This design was run with modified .lib files in place of the original ASAP7 PDK's. Gate delays, capacitances and power were changed (see the excerpt below), so these are not the results of the original ASAP7. The PDK's .lef, .gds and wire RC files are unchanged.

File: src/rtl/fetch_stage.sv
// rtl/fetch_stage.sv - instruction fetch stage: PC ownership, branch redirect, start/halt gating, perf counters
module fetch_stage #(
    parameter int                WIDTH            = 32,
    parameter int                INSTRUCTIONWIDTH = 24,
    parameter logic [WIDTH-1:0]  RESET_PC         = '0,
    parameter int                PC_INC           = 1
) (
    input  logic                        clk,
    input  logic                        rst_n,
    input  logic                        start_i,
    input  logic                        halt_i,
    input  logic                        stall_i,
    input  logic                        branch_i,
    input  logic [WIDTH-1:0]            branch_target_i,
    output logic [WIDTH-1:0]            imem_addr_o,
    input  logic [INSTRUCTIONWIDTH-1:0] imem_rdata_i,
    output logic                        valid_o,
    output logic [INSTRUCTIONWIDTH-1:0] instr_o,
    output logic [WIDTH-1:0]            pc_o,
    output logic [WIDTH-1:0]            fetch_count_o,
    output logic [WIDTH-1:0]            stall_count_o
);

    localparam logic [WIDTH-1:0] PC_STEP = WIDTH'(PC_INC);
    localparam logic [WIDTH-1:0] CNT_ONE = {{(WIDTH-1){1'b0}}, 1'b1};

    typedef enum logic [1:0] {
        IDLE   = 2'd0,
        RUN    = 2'd1,
        HALTED = 2'd2
    } state_t;

    state_t           state_q;
    state_t           state_d;
    logic [WIDTH-1:0] req_pc_q;
    logic [WIDTH-1:0] fetch_count_q;
    logic [WIDTH-1:0] stall_count_q;
    logic [WIDTH-1:0] next_addr;
    logic             valid;
    logic             accept;
    logic             stall_hit;

    // State register
    always_ff @(posedge clk or negedge rst_n) begin
        if (!rst_n) begin
            state_q <= IDLE;
        end else begin
            state_q <= state_d;
        end
    end

    // Next-state: only start leaves IDLE/HALTED, only halt leaves RUN
    always_comb begin
        state_d = state_q;
        case (state_q)
            IDLE, HALTED: begin
                if (start_i) begin
                    state_d = RUN;
                end
            end
            RUN: begin
                if (halt_i) begin
                    state_d = HALTED;
                end
            end
            default: state_d = IDLE;
        endcase
    end

    // Output/address decode; the kill of valid by halt/branch is deliberately combinational
    always_comb begin
        valid     = 1'b0;
        next_addr = req_pc_q;
        if (state_q == RUN) begin
            if (halt_i) begin
                next_addr = req_pc_q;
            end else if (branch_i) begin
                next_addr = branch_target_i;
            end else if (stall_i) begin
                valid     = 1'b1;
                next_addr = req_pc_q;
            end else begin
                valid     = 1'b1;
                next_addr = req_pc_q + PC_STEP;
            end
        end
        accept    = valid & ~stall_i;
        stall_hit = valid & stall_i;
    end

    // Request PC always tracks the address presented last cycle, i.e. the PC of imem_rdata_i
    always_ff @(posedge clk or negedge rst_n) begin
        if (!rst_n) begin
            req_pc_q <= RESET_PC;
        end else begin
            req_pc_q <= next_addr;
        end
    end

    // Saturating performance counters
    always_ff @(posedge clk or negedge rst_n) begin
        if (!rst_n) begin
            fetch_count_q <= '0;
            stall_count_q <= '0;
        end else begin
            if (accept && (fetch_count_q != '1)) begin
                fetch_count_q <= fetch_count_q + CNT_ONE;
            end
            if (stall_hit && (stall_count_q != '1)) begin
                stall_count_q <= stall_count_q + CNT_ONE;
            end
        end
    end

    assign imem_addr_o   = next_addr;
    assign valid_o       = valid;
    assign instr_o       = valid ? imem_rdata_i : '0;
    assign pc_o          = req_pc_q;
    assign fetch_count_o = fetch_count_q;
    assign stall_count_o = stall_count_q;

endmodule
File: config.mk
export PLATFORM = asap7
export DESIGN_NAME = fetch_stage
export DESIGN_NICKNAME = d
export VERILOG_FILES = /design/src/rtl/fetch_stage.sv
export SDC_FILE = /design/constraint.sdc
export NUM_CORES = 1
export LEC_CHECK = 0
export ABC_CLOCK_PERIOD_IN_PS = 505
export BC_NLDM_LIB_FILES = /design/modified/asap7sc7p5t_AO_RVT_FF_nldm_211120.lib /design/modified/asap7sc7p5t_INVBUF_RVT_FF_nldm_220122.lib /design/modified/asap7sc7p5t_OA_RVT_FF_nldm_211120.lib /design/modified/asap7sc7p5t_SIMPLE_RVT_FF_nldm_211120.lib /design/modified/asap7sc7p5t_SEQ_RVT_FF_nldm_220123.lib
export BUFFER_PORTS_ARGS = -buffer_cell BUFx2_ASAP7_75t_R
export CORE_AREA = 1 1 17.4 11.1
export CORNER = BC
export DETAILED_ROUTE_END_ITERATION = 16
export DIE_AREA = 0 0 18.4 12.1
export GPL_ROUTABILITY_DRIVEN = 0
export GPL_TIMING_DRIVEN = 0
export PLACE_DENSITY = 0.81
export SLEW_MARGIN = 20
export SYNTH_ARGS = -nofsm -noshare
export SYNTH_HDL_FRONTEND = slang
export SYNTH_SLANG_ARGS = --single-unit
File: constraint.sdc
# times in ps, capacitances in fF
create_clock -name clk -period 505 [get_ports clk]
set_input_delay 25.25 -clock clk [delete_from_list [all_inputs] [get_ports clk]]
set_output_delay 25.25 -clock clk [all_outputs]
set_load 1 [all_outputs]
File: asap7_excerpts/config.mk
# Some lines of asap7/config.mk
# A value set with ?= is a default, which the design's own settings replace.
export DONT_USE_CELLS          = *x1p*_ASAP7* *xp*_ASAP7*
export DONT_USE_CELLS          += SDF* ICG*
export IO_PLACER_H             ?= M4
export IO_PLACER_V             ?= M5
export MIN_ROUTING_LAYER       ?= M2
export MIN_CLK_ROUTING_LAYER   ?= M4
export MAX_ROUTING_LAYER       ?= M7
File: asap7_excerpts/tech.lef
# Some lines of asap7/lef/asap7_tech_1x_201209.lef
LAYER M1
  TYPE ROUTING ;
  DIRECTION VERTICAL ;
  PITCH 0.036 ;
  WIDTH 0.018 ;
END M1
LAYER M2
  TYPE ROUTING ;
  DIRECTION HORIZONTAL ;
  WIDTH 0.018 ;
  PITCH 0.045 0.036 ;
END M2
LAYER M3
  TYPE ROUTING ;
  DIRECTION VERTICAL ;
  PITCH 0.036 ;
  WIDTH 0.018 ;
END M3
LAYER M4
  TYPE ROUTING ;
  DIRECTION HORIZONTAL ;
  PITCH 0.048 ;
  WIDTH 0.024 ;
END M4
LAYER M5
  TYPE ROUTING ;
  DIRECTION VERTICAL ;
  PITCH 0.048 ;
  WIDTH 0.024 ;
END M5
LAYER M6
  TYPE ROUTING ;
  DIRECTION HORIZONTAL ;
  PITCH 0.064 ;
  WIDTH 0.032 ;
END M6
LAYER M7
  TYPE ROUTING ;
  DIRECTION VERTICAL ;
  PITCH 0.064 ;
  WIDTH 0.032 ;
  TYPE ROUTING ;
  DIRECTION VERTICAL ;
END M7
# Some lines of asap7/lef/asap7sc7p5t_28_R_1x_220121a.lef
SITE asap7sc7p5t
  CLASS CORE ;
  SIZE 0.054 BY 0.270 ;
END asap7sc7p5t
File: asap7_excerpts/setRC.tcl
# Some lines of asap7/setRC.tcl
# Resistance in kohm and capacitance in fF, per um of wire. Final timing uses extracted values instead.
set_layer_rc -layer M2 -resistance 4.62311E-02 -capacitance 1.84542E-01
set_layer_rc -layer M3 -resistance 3.63251E-02 -capacitance 1.53955E-01
set_layer_rc -layer M4 -resistance 2.03083E-02 -capacitance 1.89434E-01
set_layer_rc -layer M5 -resistance 1.93005E-02 -capacitance 1.71593E-01
set_layer_rc -layer M6 -resistance 1.18619E-02 -capacitance 1.76146E-01
set_layer_rc -layer M7 -resistance 1.25311E-02 -capacitance 1.47030E-01
set_wire_rc -signal -resistance 3.23151E-02 -capacitance 1.73323E-01
set_wire_rc -clock -resistance 5.13971E-02 -capacitance 1.44549E-01
File: asap7_excerpts/modified/cells.lib
/* modified .lib: these are not the original PDK's values */
/* Excerpt of the modified library that the flow read. It holds, for a selection of cell families,
   the type with the most total area after synthesis of the first run. Some cells of the worst setup
   path after layout of the first run are included. Delay tables are given for some arcs of that
   path, cut to the rows and columns near its slews and loads. Of an arc's conditions, only those
   that set its delay on the path are kept. The other tables are samples, cut to their first index
   points. All files have the units and conditions of the first. Other cells, attributes and tables
   are omitted. */
/* /design/modified/asap7sc7p5t_AO_RVT_FF_nldm_211120.lib (modified) */
library (asap7sc7p5t_AO_RVT_FF_nldm_211120) {
  delay_model : table_lookup;
  capacitive_load_unit (1,ff);
  leakage_power_unit : "1pW";
  time_unit : "1ps";
  voltage_unit : "1V";
  nom_voltage : 0.77;
  lu_table_template (delay_template_7x7_x1) {
    variable_1 : input_net_transition;
    variable_2 : total_output_net_capacitance;
  }
  cell (AO21x1_ASAP7_75t_R) {
    area : 0.08748;
    pin (Y) {
      direction : output;
      function : "(A1 * A2) + (B)";
      timing () {
        related_pin : "A2";
        timing_sense : positive_unate;
        timing_type : combinational;
        cell_fall (delay_template_7x7_x1) {
          index_1 ("10, 20");
          index_2 ("0.72, 1.44, 2.88");
          values ( \
            "15.6395, 17.91, 21.8603", \
            "18.3654, 20.6677, 24.6517" \
          );
        }
      }
    }
    pin (A1) {
      direction : input;
      capacitance : 0.76261;
      rise_capacitance : 0.76261;
      fall_capacitance : 0.752264;
    }
    pin (A2) {
      direction : input;
      capacitance : 0.780033;
      rise_capacitance : 0.780033;
      fall_capacitance : 0.779821;
    }
    pin (B) {
      direction : input;
      capacitance : 0.780389;
      rise_capacitance : 0.770986;
      fall_capacitance : 0.780389;
    }
  }
  cell (AO221x1_ASAP7_75t_R) {
    area : 0.1458;
    leakage_power () {
      value : 55.8966;
    }
    pin (Y) {
      direction : output;
      function : "(A1 * A2) + (B1 * B2) + (C)";
    }
    pin (A1) {
      direction : input;
      capacitance : 0.64501;
      rise_capacitance : 0.635762;
      fall_capacitance : 0.64501;
    }
    pin (A2) {
      direction : input;
      capacitance : 0.602961;
      rise_capacitance : 0.599463;
      fall_capacitance : 0.602961;
    }
    pin (B1) {
      direction : input;
      capacitance : 0.701635;
      rise_capacitance : 0.701618;
      fall_capacitance : 0.701635;
    }
    pin (B2) {
      direction : input;
      capacitance : 0.661231;
      rise_capacitance : 0.661231;
      fall_capacitance : 0.654989;
    }
    pin (C) {
      direction : input;
      capacitance : 0.657327;
      rise_capacitance : 0.647826;
      fall_capacitance : 0.657327;
    }
  }
}
/* /design/modified/asap7sc7p5t_INVBUF_RVT_FF_nldm_220122.lib (modified) */
library (asap7sc7p5t_INVBUF_RVT_FF_nldm_211120) {
  lu_table_template (delay_template_7x7_x1) {
    variable_1 : input_net_transition;
    variable_2 : total_output_net_capacitance;
  }
  power_lut_template (power_template_7x7_x1) {
    variable_1 : input_transition_time;
    variable_2 : total_output_net_capacitance;
  }
  cell (BUFx2_ASAP7_75t_R) {
    area : 0.0729;
    leakage_power () {
      value : 81.7599;
    }
    pin (Y) {
      direction : output;
      function : "A";
      timing () {
        related_pin : "A";
        timing_sense : positive_unate;
        timing_type : combinational;
        cell_fall (delay_template_7x7_x1) {
          index_1 ("10, 20");
          index_2 ("1.44, 2.88, 5.76");
          values ( \
            "21.4972, 24.6605, 30.0748", \
            "25.9668, 29.1425, 34.5607" \
          );
        }
      }
    }
    pin (A) {
      direction : input;
      capacitance : 0.709762;
      rise_capacitance : 0.709762;
      fall_capacitance : 0.709348;
    }
  }
  cell (INVx1_ASAP7_75t_R) {
    area : 0.04374;
    leakage_power () {
      value : 17.9389;
    }
    pin (Y) {
      direction : output;
      function : "!A";
      timing () {
        related_pin : "A";
        timing_sense : negative_unate;
        timing_type : combinational;
        cell_rise (delay_template_7x7_x1) {
          index_1 ("5, 10, 20");
          index_2 ("0.72, 1.44");
          values ( \
            "5.45694, 7.53187", \
            "7.00985, 9.29875", \
            "9.20752, 12.2479" \
          );
        }
      }
      internal_power () {
        related_pin : "A";
        rise_power (power_template_7x7_x1) {
          index_1 ("5, 10, 20");
          index_2 ("0.72, 1.44");
          values ( \
            "0.106158, 0.109332", \
            "0.102211, 0.104122", \
            "0.10359, 0.104336" \
          );
        }
      }
    }
    pin (A) {
      direction : input;
      capacitance : 0.738413;
      rise_capacitance : 0.738372;
      fall_capacitance : 0.738413;
    }
  }
}
/* /design/modified/asap7sc7p5t_OA_RVT_FF_nldm_211120.lib (modified) */
library (asap7sc7p5t_OA_RVT_FF_nldm_211120) {
  lu_table_template (delay_template_7x7_x1) {
    variable_1 : input_net_transition;
    variable_2 : total_output_net_capacitance;
  }
  cell (OA211x2_ASAP7_75t_R) {
    area : 0.11664;
    pin (Y) {
      direction : output;
      function : "(A1 * B * C) + (A2 * B * C)";
      timing () {
        related_pin : "C";
        timing_sense : positive_unate;
        timing_type : combinational;
        when : "(A1 * A2 * B)";
        cell_fall (delay_template_7x7_x1) {
          index_1 ("5, 10");
          index_2 ("1.44, 2.88");
          values ( \
            "35.0154, 38.762", \
            "36.9851, 40.7489" \
          );
        }
      }
    }
    pin (A1) {
      direction : input;
      capacitance : 0.692692;
      rise_capacitance : 0.686898;
      fall_capacitance : 0.692692;
    }
    pin (A2) {
      direction : input;
      capacitance : 0.730136;
      rise_capacitance : 0.729686;
      fall_capacitance : 0.730136;
    }
    pin (B) {
      direction : input;
      capacitance : 0.559382;
      rise_capacitance : 0.559382;
      fall_capacitance : 0.550772;
    }
    pin (C) {
      direction : input;
      capacitance : 0.572494;
      rise_capacitance : 0.572494;
      fall_capacitance : 0.562102;
    }
  }
  cell (OA21x2_ASAP7_75t_R) {
    area : 0.10206;
    leakage_power () {
      value : 76.9554;
    }
    pin (Y) {
      direction : output;
      function : "(A1 * B) + (A2 * B)";
    }
    pin (A1) {
      direction : input;
      capacitance : 0.791497;
      rise_capacitance : 0.780954;
      fall_capacitance : 0.791497;
    }
    pin (A2) {
      direction : input;
      capacitance : 0.830067;
      rise_capacitance : 0.830067;
      fall_capacitance : 0.829979;
    }
    pin (B) {
      direction : input;
      capacitance : 0.814491;
      rise_capacitance : 0.814491;
      fall_capacitance : 0.805443;
    }
  }
}
/* /design/modified/asap7sc7p5t_SIMPLE_RVT_FF_nldm_211120.lib (modified) */
library (asap7sc7p5t_SIMPLE_RVT_FF_nldm_250407) {
  lu_table_template (delay_template_7x7) {
    variable_1 : input_net_transition;
    variable_2 : total_output_net_capacitance;
  }
  power_lut_template (power_template_7x7) {
    variable_1 : input_transition_time;
    variable_2 : total_output_net_capacitance;
  }
  cell (AND3x1_ASAP7_75t_R) {
    area : 0.08748;
    cell_leakage_power : 31.5963;
    leakage_power () {
      value : 31.5963;
    }
    pin (Y) {
      direction : output;
      function : "(A * B * C)";
      timing () {
        related_pin : "A";
        timing_sense : positive_unate;
        timing_type : combinational;
        cell_rise (delay_template_7x7) {
          index_1 ("5, 10, 20");
          index_2 ("0.72, 1.44");
          values ( \
            "18.5999, 21.6229", \
            "20.0827, 23.0889", \
            "23.0221, 26.044" \
          );
        }
      }
    }
    pin (A) {
      direction : input;
      capacitance : 0.601056;
      rise_capacitance : 0.600228;
      fall_capacitance : 0.601056;
    }
    pin (B) {
      direction : input;
      capacitance : 0.563451;
      rise_capacitance : 0.563451;
      fall_capacitance : 0.553174;
    }
    pin (C) {
      direction : input;
      capacitance : 0.593784;
      rise_capacitance : 0.593784;
      fall_capacitance : 0.5828;
    }
  }
  cell (NAND2x1_ASAP7_75t_R) {
    area : 0.08748;
    cell_leakage_power : 49.6555;
    leakage_power () {
      value : 49.6555;
    }
    pin (Y) {
      direction : output;
      function : "(!A) + (!B)";
      timing () {
        related_pin : "A";
        timing_sense : negative_unate;
        timing_type : combinational;
        cell_rise (delay_template_7x7) {
          index_1 ("5, 10");
          index_2 ("0.72, 1.44, 2.88");
          values ( \
            "6.9019, 8.68391, 12.1479", \
            "8.36064, 10.1533, 13.6409" \
          );
        }
      }
    }
    pin (A) {
      direction : input;
      capacitance : 0.992662;
      rise_capacitance : 0.992662;
      fall_capacitance : 0.961685;
    }
    pin (B) {
      direction : input;
      capacitance : 0.994106;
      rise_capacitance : 0.992625;
      fall_capacitance : 0.994106;
    }
  }
  cell (NOR2x1_ASAP7_75t_R) {
    area : 0.08748;
    cell_leakage_power : 34.8634;
    leakage_power () {
      value : 34.8634;
    }
    pin (Y) {
      direction : output;
      function : "(!A * !B)";
      timing () {
        related_pin : "A";
        timing_sense : negative_unate;
        timing_type : combinational;
        cell_rise (delay_template_7x7) {
          index_1 ("5, 10");
          index_2 ("0.72, 1.44, 2.88");
          values ( \
            "8.58054, 10.9695, 15.642", \
            "10.1218, 12.587, 17.2829" \
          );
        }
      }
    }
    pin (A) {
      direction : input;
      capacitance : 1.20928;
      rise_capacitance : 1.16855;
      fall_capacitance : 1.20928;
    }
    pin (B) {
      direction : input;
      capacitance : 1.22565;
      rise_capacitance : 1.22565;
      fall_capacitance : 1.22348;
    }
  }
  cell (OR3x1_ASAP7_75t_R) {
    area : 0.08748;
    cell_leakage_power : 58.9734;
    leakage_power () {
      value : 58.9734;
    }
    pin (Y) {
      direction : output;
      function : "(A) + (B) + (C)";
    }
    pin (A) {
      direction : input;
      capacitance : 0.692917;
      rise_capacitance : 0.692917;
      fall_capacitance : 0.691615;
    }
    pin (B) {
      direction : input;
      capacitance : 0.649978;
      rise_capacitance : 0.637548;
      fall_capacitance : 0.649978;
    }
    pin (C) {
      direction : input;
      capacitance : 0.685044;
      rise_capacitance : 0.671153;
      fall_capacitance : 0.685044;
    }
  }
  cell (OR4x1_ASAP7_75t_R) {
    area : 0.10206;
    pin (Y) {
      direction : output;
      function : "(A) + (B) + (C) + (D)";
      timing () {
        related_pin : "D";
        timing_sense : positive_unate;
        timing_type : combinational;
        cell_fall (delay_template_7x7) {
          index_1 ("20, 40, 80");
          index_2 ("1.44, 2.88, 5.76, 11.52");
          values ( \
            "43.8468, 50.5704, 61.8795, 82.0899", \
            "47.3329, 54.1534, 65.5591, 85.7926", \
            "52.3155, 59.3064, 70.9583, 91.5181" \
          );
        }
      }
    }
    pin (A) {
      direction : input;
      capacitance : 0.696346;
      rise_capacitance : 0.696346;
      fall_capacitance : 0.694703;
    }
    pin (B) {
      direction : input;
      capacitance : 0.650464;
      rise_capacitance : 0.638273;
      fall_capacitance : 0.650464;
    }
    pin (C) {
      direction : input;
      capacitance : 0.649074;
      rise_capacitance : 0.635646;
      fall_capacitance : 0.649074;
    }
    pin (D) {
      direction : input;
      capacitance : 0.66827;
      rise_capacitance : 0.65367;
      fall_capacitance : 0.66827;
    }
  }
  cell (TIEHIx1_ASAP7_75t_R) {
    area : 0.04374;
    cell_leakage_power : 0.804307;
    leakage_power () {
      value : 0.804307;
    }
    pin (H) {
      direction : output;
      function : "1";
    }
  }
  cell (XNOR2x2_ASAP7_75t_R) {
    area : 0.16038;
    cell_leakage_power : 83.3571;
    leakage_power () {
      value : 83.3571;
    }
    pin (Y) {
      direction : output;
      function : "(A * B) + (!A * !B)";
      timing () {
        related_pin : "A";
        timing_sense : non_unate;
        timing_type : combinational;
        cell_rise (delay_template_7x7) {
          index_1 ("5, 10");
          index_2 ("1.44, 2.88");
          values ( \
            "29.4441, 32.6638", \
            "31.0848, 34.3122" \
          );
        }
      }
      internal_power () {
        related_pin : "B";
        rise_power (power_template_7x7) {
          index_1 ("5, 10, 20");
          index_2 ("1.44, 2.88, 5.76");
          values ( \
            "1.08907, 1.10626, 1.12084", \
            "1.07867, 1.09483, 1.1103", \
            "1.07236, 1.08884, 1.10446" \
          );
        }
      }
    }
    pin (A) {
      direction : input;
      capacitance : 1.36362;
      rise_capacitance : 1.35555;
      fall_capacitance : 1.36362;
    }
    pin (B) {
      direction : input;
      capacitance : 1.27807;
      rise_capacitance : 1.27807;
      fall_capacitance : 1.15695;
    }
  }
}
/* /design/modified/asap7sc7p5t_SEQ_RVT_FF_nldm_220123.lib (modified) */
library (asap7sc7p5t_SEQ_RVT_FF_nldm_220123) {
  lu_table_template (delay_template_7x7) {
    variable_1 : input_net_transition;
    variable_2 : total_output_net_capacitance;
  }
  power_lut_template (passive_power_template_7x1) {
    variable_1 : input_transition_time;
  }
  cell (DFFASRHQNx1_ASAP7_75t_R) {
    area : 0.37908;
    leakage_power () {
      value : 141.097;
    }
    pin (QN) {
      direction : output;
      function : "IQN";
      timing () {
        related_pin : "CLK";
        timing_sense : non_unate;
        timing_type : rising_edge;
        cell_fall (delay_template_7x7) {
          index_1 ("10, 20, 40, 80");
          index_2 ("2.88, 5.76");
          values ( \
            "49.2604, 59.0834", \
            "52.1211, 61.9446", \
            "56.3414, 66.1729", \
            "61.9635, 71.7905" \
          );
        }
      }
    }
    pin (CLK) {
      direction : input;
      capacitance : 0.508184;
      rise_capacitance : 0.508184;
      fall_capacitance : 0.507988;
      internal_power () {
        when : "(!D * !RESETN * !SETN * !QN)";
        rise_power (passive_power_template_7x1) {
          index_1 ("5, 10");
          values ( \
            "0.23415, 0.230762" \
          );
        }
      }
    }
    pin (D) {
      direction : input;
      capacitance : 0.629663;
      rise_capacitance : 0.629663;
      fall_capacitance : 0.626716;
    }
    pin (RESETN) {
      direction : input;
      capacitance : 0.810938;
      rise_capacitance : 0.810938;
      fall_capacitance : 0.808306;
    }
    pin (SETN) {
      direction : input;
      capacitance : 1.1761;
      rise_capacitance : 1.17373;
      fall_capacitance : 1.1761;
    }
    ff (IQN,IQNN) {
      clear : "!SETN";
      clocked_on : "CLK";
      next_state : "!D";
      preset : "!RESETN";
    }
  }
}
Results with the modified .lib:
# Cells and area after synthesis of the first run, for the excerpt's cell types
[synth_cells_by_type]
columns = ["cell", "count", "area_um2"]
rows = [
  ["DFFASRHQNx1", 98, 37.150],
  ["XNOR2x2", 45, 7.217],
  ["INVx1", 109, 4.768],
  ["OR3x1", 46, 4.024],
  ["OR4x1", 35, 3.572],
  ["AND3x1", 33, 2.887],
  ["AO221x1", 14, 2.041],
  ["OA21x2", 20, 2.041],
  ["NOR2x1", 23, 2.012],
  ["AO21x1", 17, 1.487],
  ["BUFx2", 20, 1.458],
  ["NAND2x1", 11, 0.962],
  ["OA211x2", 7, 0.816],
  ["TIEHIx1", 1, 0.044],
  ["types not in the excerpt (22)", 119, 13.793],
  ["total", 598, 84.272],
]

# Worst setup path after layout of the first run, arc by arc
# Loads are pin plus wire capacitance. Wire resistance can move a delay away from a plain table lookup.
[layout_path_start]
path_kind = "reg-to-output"
launch_clk_at_ps = 76.0
[layout_path_arcs]
columns = ["cell", "arc", "edges", "input_wire_delay_ps", "input_slew_ps", "load_cap_fF", "cell_delay_ps"]
rows = [
  ["DFFASRHQNx1", "CLK->QN", "rise->fall", 0.0, 32.7, 5.52, 63.3],
  ["OR4x1", "D->Y", "fall->fall", 1.0, 41.9, 6.60, 68.3],
  ["OR5x1", "E->Y", "fall->fall", 0.4, 57.9, 6.61, 80.4],
  ["OR4x1", "D->Y", "fall->fall", 1.7, 61.5, 3.48, 59.0],
  ["OR3x1", "C->Y", "fall->fall", 0.7, 36.0, 0.85, 35.5],
  ["AO21x1", "A2->Y", "fall->fall", 0.1, 14.4, 0.72, 16.8],
  ["OA211x2", "C->Y", "fall->fall", 0.1, 8.3, 1.70, 37.0],
  ["BUFx2", "A->Y", "fall->fall", 0.2, 15.2, 1.13, 23.1],
]
[layout_path_end]
t_arrival_ps = 463.7
t_required_ps = 479.7
path_slack_ps = 16.1

Results with the modified .lib:
==> key figures, run 1 <==
Outcome
  – Status: finished, final reports clean

Logic synthesis
  – Main flop type after synthesis: DFFASRHQNx1_ASAP7_75t_R
  – Count of yosys warnings during synthesis: 1
  – Yosys reg bits: 98
  – Leading cell types by count after synthesis: INVx1_ASAP7_75t_R (109), DFFASRHQNx1_ASAP7_75t_R (98), OR3x1_ASAP7_75t_R (46)
  – Cell with the most instances after synthesis: INVx1_ASAP7_75t_R
  – Synth top area share: 0.441
  – Post-synth design cell area: 84.3 µm²
  – Number of distinct library cells after synthesis: 36
  – Synthesized area per cell: 0.141 µm²
  – Biggest area consumer among synthesized cells: DFFASRHQNx1_ASAP7_75t_R
  – Cells taking the most area after synthesis: DFFASRHQNx1_ASAP7_75t_R (44%), XNOR2x2_ASAP7_75t_R (8.6%), INVx1_ASAP7_75t_R (5.7%)
  – Synthesized netlist cell count: 598
  – Asr flop ratio synth: 1.00
  – Sequential cell area fraction in the yosys report: 0.441

Die
  – IO Count: 215
  – Initial core utilization: 0.516
  – Number of cell rows: 37
  – Die Ht: about 12 µm
  – Core Region: approximately 160 µm²
  – Die area: 223 µm²
  – Chip width: between 15 and 20 µm

Pwr
  – Int Power: 0.405 mW
  – Switching power summed over all nets: between 0.3 and 0.4 mW
  – Cell leakage power: ~47 nW
  – Gate power share: 0.445
  – Peak supply drop: 4.23 mV
  – Net Sw Frac: 0.481
  – Share of total power in sequential cells: 0.366
  – Clock group share of total power: 0.189
  – Power per cell area: 6880 nW/µm²

Route
  – Residual DRC: 0
  – 1st-iter DRT viols: around 170
  – M3 Routed Length: between 900 and 1000 µm
  – Drt wl/cell: between 2 and 2.5 µm
  – Final WL: 2230 µm
  – DR vias: 7645
  – M2 wire length: between 800 and 900 µm
  – Antenna Nets Post-Route: 0
  – Detailed Routing Iterations Pass 1: 4
  – Total M4 wirelength after detailed routing: roughly 370 µm
  – Via density per instance: a little over 7

Timing
  – Count of final hold-check violations: 0
  – Worst-case clock skew: ~5.5 ps
  – Least-Margin Pin Slew: between 90 and 100 ps
  – Fraction of the cycle the final worst path needs: 0.968
  – Slew Limit Fails: 0
  – FMAX: 2050 MHz
  – Normalized max-slew margin: 0.706
  – Post-route minimum period: ~490 ps
  – Number of failing setup endpoints in the final timing report: 0
  – Unrepaired setup endpoints after global routing: false
  – Accumulated negative setup slack: 0 ps

Critical path
  – Maximum fanout along the worst path: 7
  – Critical path startpoint: pc_o[0]
  – Reg-to-Reg End: fetch_count_o[7]
  – WP buf/inv: 1
  – Cell depth of the worst flop-to-flop path: 7
  – Library cell appearing most often on the critical path: OR4x1_ASAP7_75t_R
  – Category of the worst setup path capture point: output pin
  – Worst r2r src: fetch_count_o[1]
  – Highest-delay cell along the critical path: OR5x1_ASAP7_75t_R
  – Cell-by-cell listing of the critical path: OR4x1 -> OR5x1 -> OR4x1 -> OR3x1 -> AO21x1 -> OA211x2 -> BUFx2
  – Critical path arrival: between 400 and 500 ps
  – Worst reg-to-reg setup slack: between 100 and 150 ps
  – Worst Setup Path Type: flip-flop to output pin
  – Data required, critical path: about 480 ps
  – Instance count on the critical path: 7
  – Slowest stage delay, CP: just over 80 ps
  – CP delay by family, top: simple AND/OR/NAND/NOR gates
  – Kind of start point of the critical path: flip-flop
  – Critical path endpoint: imem_addr_o[25]

Cells and area
  – Fillers: ~870
  – Final net count: about 1000
  – Area Growth Syn to Fin: 34.4%
  – Util after Layout: 0.693
  – Share of post-route cells with drive strength above 1: 0.441
  – Area occupied by registers: about 37 µm²
  – Antenna diode count: 0
  – Footprint of the multi-input gates: about 41 µm²

Placement
  – Hpwl dp: ~1700 µm
  – Port Buffers: 213

Clocking
  – Number of clock sinks seen by CTS: 98
  – Number of clock buffers inserted by TritonCTS: 9
  – Maximum level of the CTS H-tree: 3
  – Clock latency at the later pin of the worst-skew pair: 77 ps
  – Clock-pin slew of the registers on the worst-case setup and hold paths: between 30 and 40 ps
  – Clock root buffer: BUFx4_ASAP7_75t_R
  – CTS tree: built
  – Max clock buf depth: 2

Global routing
  – First-pass GRT wire length: ~3400 µm
  – Via count of the first global-routing pass: between 6000 and 7000
  – Maximum number of pins on one net before global-route repair: 46
  – Total congestion overflow after global routing: 0
  – Aggregate global-route resource usage: 0.118

Job
  – Number of max-cap violations: 0

Hold path
  – Worst hold path class: input pin to flip-flop
[worst min path at each step]
| stage | cells after the start | startpoint | end | slack (ps) |
|---|---|---|---|---|
| 2_1_floorplan | 0 | rst_n | fetch_count_o[0] | 8 |
| 3_3_place_gp | 1 | fetch_count_o[31] | fetch_count_o[31] | 42 |
| 3_5_place_dp | 1 | rst_n | pc_o[13] | 42 |
| 4_1_cts | 3 | branch_target_i[9] | pc_o[9] | 0.2 |
| 5_1_grt | 4 | branch_target_i[17] | pc_o[17] | -0.5 |
| 6_report | 4 | branch_target_i[17] | pc_o[17] | 4 |
[metrics by stage]
stage	total power [mW]	hold slack, ps	setup slack, ps	instances	instance area, µm²
6_report	0.779	3.93	16.1	1063	113
5_1_grt	0.809	-0.523	3.14	1063	113
4_1_cts	0.776	0.152	17.3	1057	113
3_5_place_dp	0.622	42.5	104	984	107
3_3_place_gp	0.619	42.2	103	982	106
2_1_floorplan	0.497	8.01	132	695	88.5
[registers in the layout, summed over array words and instances (netlist names)]
name           cells
fetch_count_o     32
state_q            2
pc_o              32
stall_count_o     32
[power groups by stage]
stage | registers (mW) | logic, mW | clock network, mW
2_1_floorplan | 0.278 | 0.219 | 0
3_3_place_gp | 0.289 | 0.330 | 0
3_5_place_dp | 0.288 | 0.334 | 0
4_1_cts | 0.283 | 0.344 | 0.149
5_1_grt | 0.288 | 0.364 | 0.157
6_report | 0.285 | 0.347 | 0.147
[kinds of logic (layout without fill, tap and decap cells)]
logic type / Yosys count / in the layout / synth area share
buffers and inverters: 132 / 426 / 0.0780
AO/OA/AOI/OAI: 107 / 107 / 0.151
XOR/XNOR: 46 / 46 / 0.0877
other: 1 / 98 / 0.000519
AND/OR/NAND/NOR: 214 / 214 / 0.242
flip-flops: 98 / 98 / 0.441
[what timing repair did]
| action | CTS | global route |
|---|---|---|
| hold endpoints to repair | 49 | 6 |
| setup buffers | 0 | 0 |
| hold buffers | 57 | 6 |
| gates resized for setup | 0 | 0 |
[final cells by class]
class / count / area share
tie cells: 98 / 0.0379
plain buffers: 23 / 0.0160
inverters: 109 / 0.0421
clock buffers: 9 / 0.00811
multi-input cells: 367 / 0.358
flip-flops and latches: 98 / 0.328
clock inverters: 7 / 0.00541
repair buffers: 278 / 0.186
well taps: 74 / 0.0191
[per-layer routing]
metal,vias to the layer above,part of all wire,global-route usage
M4,148,0.16,0.0562
M3,751,0.42,0.204
M6,0,0.00045,0
M5,2,0.048,0.0357
M7,-,0,0
M1,2727,-,-
M2,4017,0.36,0.291
[worst register-to-register path, stage by stage (launching register included)]
cell and delay, ps:
DFFASRHQNx1_ASAP7_75t_R 58, OR4x2_ASAP7_75t_R 63, OR5x1_ASAP7_75t_R 58, BUFx6f_ASAP7_75t_R 29, OR3x2_ASAP7_75t_R 51, OAI21x1_ASAP7_75t_R 48, OR5x1_ASAP7_75t_R 47, XNOR2x2_ASAP7_75t_R 33
[layout by cell type (no fill, tap or decap), types with 4 or more instances in the layout]
master	netlist	final
NOR2x1_ASAP7_75t_R	23	23
AO221x1_ASAP7_75t_R	14	14
AND2x2_ASAP7_75t_R	14	14
NAND2x1_ASAP7_75t_R	11	11
AND3x1_ASAP7_75t_R	33	33
AOI21x1_ASAP7_75t_R	15	15
DFFASRHQNx1_ASAP7_75t_R	98	98
OA211x2_ASAP7_75t_R	7	7
BUFx2_ASAP7_75t_R	20	295
NOR3x1_ASAP7_75t_R	6	6
OR2x2_ASAP7_75t_R	17	17
XNOR2x2_ASAP7_75t_R	45	45
OR4x1_ASAP7_75t_R	35	35
AO22x1_ASAP7_75t_R	4	4
TIEHIx1_ASAP7_75t_R	1	98
OA22x2_ASAP7_75t_R	4	4
OR5x1_ASAP7_75t_R	15	15
OAI21x1_ASAP7_75t_R	17	17
AO21x1_ASAP7_75t_R	17	17
OR4x2_ASAP7_75t_R	6	6
OR3x1_ASAP7_75t_R	46	46
BUFx4_ASAP7_75t_R	0	10
INVx1_ASAP7_75t_R	109	109
OA21x2_ASAP7_75t_R	20	20
No activity file was read; power rests on OpenSTA's default activity.
==> run 2: changes to the inputs <==
SETUP_SLACK_MARGIN = 50.0   (was not set)
Results with the modified .lib:
==> run 2 against run 1 <==
Compared with the run above:
- critical path depth did not move
- combinational power increased by 4%
- final area up 1.3%
- routed wire length is 1.2% higher
- first-iteration DRC count increased by 1.8%
- fmax up 7.6%
- utilization up 0.91 points
- clock-buffer cell count stayed put
- critical path type unchanged
- clock power is essentially flat
- register-to-register slack barely moved
- critical endpoint is now imem_addr_o[30]
- sequential power barely moved
==> key figures, run 2 (same netlist as run 1, synthesis figures left out) <==
Outcome
  – Status: finished, final reports clean (unchanged)

Route
  – M3 Routed Length: 963 µm (was 948 µm)
  – Antenna Nets Post-Route: 0 (unchanged)
  – M2 wire length: 806 µm (was 807 µm)
  – Final WL: 2260 µm (was 2230 µm)
  – Via density per instance: 7.18 (was 7.19)
  – Total M4 wirelength after detailed routing: 375 µm (was 366 µm)
  – Residual DRC: 0 (unchanged)
  – DR vias: 7729 (was 7645)
  – Detailed Routing Iterations Pass 1: 4 (unchanged)
  – Drt wl/cell: 2.10 µm (about the same)
  – 1st-iter DRT viols: 171 (was 168)

Timing
  – Accumulated negative setup slack: 0 ps (unchanged)
  – Unrepaired setup endpoints after global routing: true (was false)
  – Slew Limit Fails: 0 (unchanged)
  – Normalized max-slew margin: 0.692 (was 0.706)
  – Least-Margin Pin Slew: 98.5 ps (was 94.2 ps)
  – Worst-case clock skew: 5.19 ps (was 5.55 ps)
  – FMAX: 2200 MHz (was 2050 MHz)
  – Count of final hold-check violations: 0 (unchanged)
  – Fraction of the cycle the final worst path needs: 0.900 (was 0.968)
  – Post-route minimum period: 455 ps (was 489 ps)
  – Number of failing setup endpoints in the final timing report: 0 (unchanged)

Job
  – Number of max-cap violations: 0 (unchanged)

Clocking
  – Max clock buf depth: 2 (unchanged)
  – Clock root buffer: BUFx4_ASAP7_75t_R (unchanged)
  – Clock latency at the later pin of the worst-skew pair: 77 ps (about the same)
  – Number of clock buffers inserted by TritonCTS: 9 (unchanged)
  – Number of clock sinks seen by CTS: 98 (unchanged)
  – Maximum level of the CTS H-tree: 3 (unchanged)
  – CTS tree: built (unchanged)
  – Clock-pin slew of the registers on the worst-case setup and hold paths: 33 ps (about the same)

Global routing
  – Aggregate global-route resource usage: 0.118 (about the same)
  – First-pass GRT wire length: 3420 µm (was 3410 µm)
  – Maximum number of pins on one net before global-route repair: 46 (unchanged)
  – Via count of the first global-routing pass: 6825 (was 6838)
  – Total congestion overflow after global routing: 0 (unchanged)

Pwr
  – Peak supply drop: 3.93 mV (was 4.23 mV)
  – Final Total Pwr: 0.790 mW (was 0.779 mW)
  – Power per cell area: 6890 nW/µm² (was 6880 nW/µm²)
  – Cell leakage power: 48.8 nW (was 46.7 nW)

Cells and area
  – Final net count: 1059 (was 1046)
  – Filler-free cell count of the finished design: 1076 (was 1063)
  – Area Growth Syn to Fin: 36.1% (was 34.4%)
  – Post-layout instance area: 115 µm² (was 113 µm²)
  – Share of post-route cells with drive strength above 1: 0.454 (was 0.441)
  – Commonest non-fill, non-tap cell in the layout: BUFx2_ASAP7_75t_R (unchanged)
  – Fillers: 862 (was 872)
  – Antenna diode count: 0 (unchanged)
  – Leading cell types in the layout, fill and taps excluded: BUFx2_ASAP7_75t_R (290), INVx1_ASAP7_75t_R (109), DFFASRHQNx1_ASAP7_75t_R (98), TIEHIx1_ASAP7_75t_R (98), OR3x1_ASAP7_75t_R (46) (was BUFx2_ASAP7_75t_R (295), INVx1_ASAP7_75t_R (109), DFFASRHQNx1_ASAP7_75t_R (98), TIEHIx1_ASAP7_75t_R (98), OR3x1_ASAP7_75t_R (46))

Die
  – IO Count: 215 (unchanged)
  – Die area: 223 µm² (unchanged)
  – Chip width: 18.4 µm (unchanged)
  – Core Region: 163 µm² (unchanged)
  – Initial core utilization: 0.516 (unchanged)
  – Die Ht: 12.1 µm (unchanged)
  – Number of cell rows: 37 (unchanged)

Critical path
  – Category of the worst setup path capture point: output pin (unchanged)
  – Critical path startpoint: pc_o[16] (was pc_o[0])
  – Worst r2r src: fetch_count_o[1] (unchanged)
  – Critical path arrival: 429 ps (was 464 ps)
  – Maximum fanout along the worst path: 7 (unchanged)
  – WP buf/inv: 1 (unchanged)
  – Data required, critical path: 480 ps (about the same)
  – Slowest stage delay, CP: 74 ps (was 80 ps)
  – Cell-by-cell listing of the critical path: OR5x1 -> OR4x2 -> OR5x2 -> OR3x1 -> AOI21x1 -> AO221x1 -> BUFx3 (was OR4x1 -> OR5x1 -> OR4x1 -> OR3x1 -> AO21x1 -> OA211x2 -> BUFx2)
  – Highest-delay cell along the critical path: OR5x2_ASAP7_75t_R (was OR5x1_ASAP7_75t_R)
  – CP delay by family, top: simple AND/OR/NAND/NOR gates (unchanged)
  – Worst Setup Path Type: flip-flop to output pin (unchanged)
  – Kind of start point of the critical path: flip-flop (unchanged)

Placement
  – Port Buffers: 213 (unchanged)
  – Hpwl dp: 1710 µm (unchanged)
  – Total cell area at the placement stage: 107 µm² (unchanged)
  – Placed cells: 984 (unchanged)

Hold path
  – Worst hold path class: input pin to flip-flop (unchanged)
  – Source of the worst hold timing path: branch_target_i[17] (unchanged)
[run 2: changes by cell type in the layout (fill, tap and decap cells not counted), sizes merged]
cell  change
BUF      +13
[run 2: final timing paths]
path / to / slack (ps) / cells after the start
min in group asynchronous: stall_count_o[0] / 16 / 4
max: imem_addr_o[30] / 50 / 7
max reg2reg: fetch_count_o[7] / 105 / 7
min: pc_o[17] / 3 / 4
max in group asynchronous: pc_o[8] / 406 / 5
min reg2reg: fetch_count_o[31] / 43 / 1
[run 2: what timing repair did]
action / in CTS / in global routing
hold endpoints to repair: 49 / 6
gates resized for setup: 8 / 5
setup buffers: 5 / 8
endpoints found under the setup margin: 9 / 11
pin swaps: 7 / 9
hold buffers: 57 / 6
[run 2: worst reg2reg max path: cells and delay by family (launching register included)]
kind,cells,stage delay (ps)
compound gates,1,48
xor+xnor,1,33
flops,1,58
simple gates,4,219
buf+inv,1,30
[run 2: per-layer routing]
| metal | track usage | vias up |
|---|---|---|
| M7 | 0 | - |
| M6 | 0 | 0 |
| M5 | 0.0346 | 2 |
| M4 | 0.0538 | 156 |
| M3 | 0.206 | 789 |
| M2 | 0.294 | 4029 |
| M1 | - | 2753 |
[run 2: layout make-up]
| cell class | count | area, µm² | share of cell area |
|---|---|---|---|
| Inverter | 109 | 4.77 | 0.0416 |
| Sequential cell | 98 | 37.1 | 0.324 |
| Timing Repair Buffer | 291 | 22.2 | 0.194 |
| Tie cell | 98 | 4.29 | 0.0374 |
| Buffer | 23 | 1.88 | 0.0164 |
| Clock buffer | 9 | 0.919 | 0.00801 |
| Tap cell | 74 | 2.16 | 0.0188 |
| Multi-Input combinational cell | 367 | 40.7 | 0.355 |
| Clock inverter | 7 | 0.612 | 0.00534 |
[run 2: where the power goes]
part	total, mW	switching [mW]	internal (mW)
sequential	0.283	0.0682	0.215
clock	0.147	0.112	0.0355
combinational	0.360	0.199	0.161
[run 2: through the flow]
| step | hold slack (ps) | utilization | setup slack [ps] |
|---|---|---|---|
| 4_1_cts | 0.152 | 0.694 | 47.2 |
| 5_1_grt | -0.479 | 0.702 | 39.8 |
| 2_1_floorplan | 8.01 | - | 132 |
| 6_report | 3.18 | 0.702 | 50.4 |
| 3_5_place_dp | 42.5 | 0.655 | 104 |
| 3_3_place_gp | 42.2 | 0.650 | 103 |
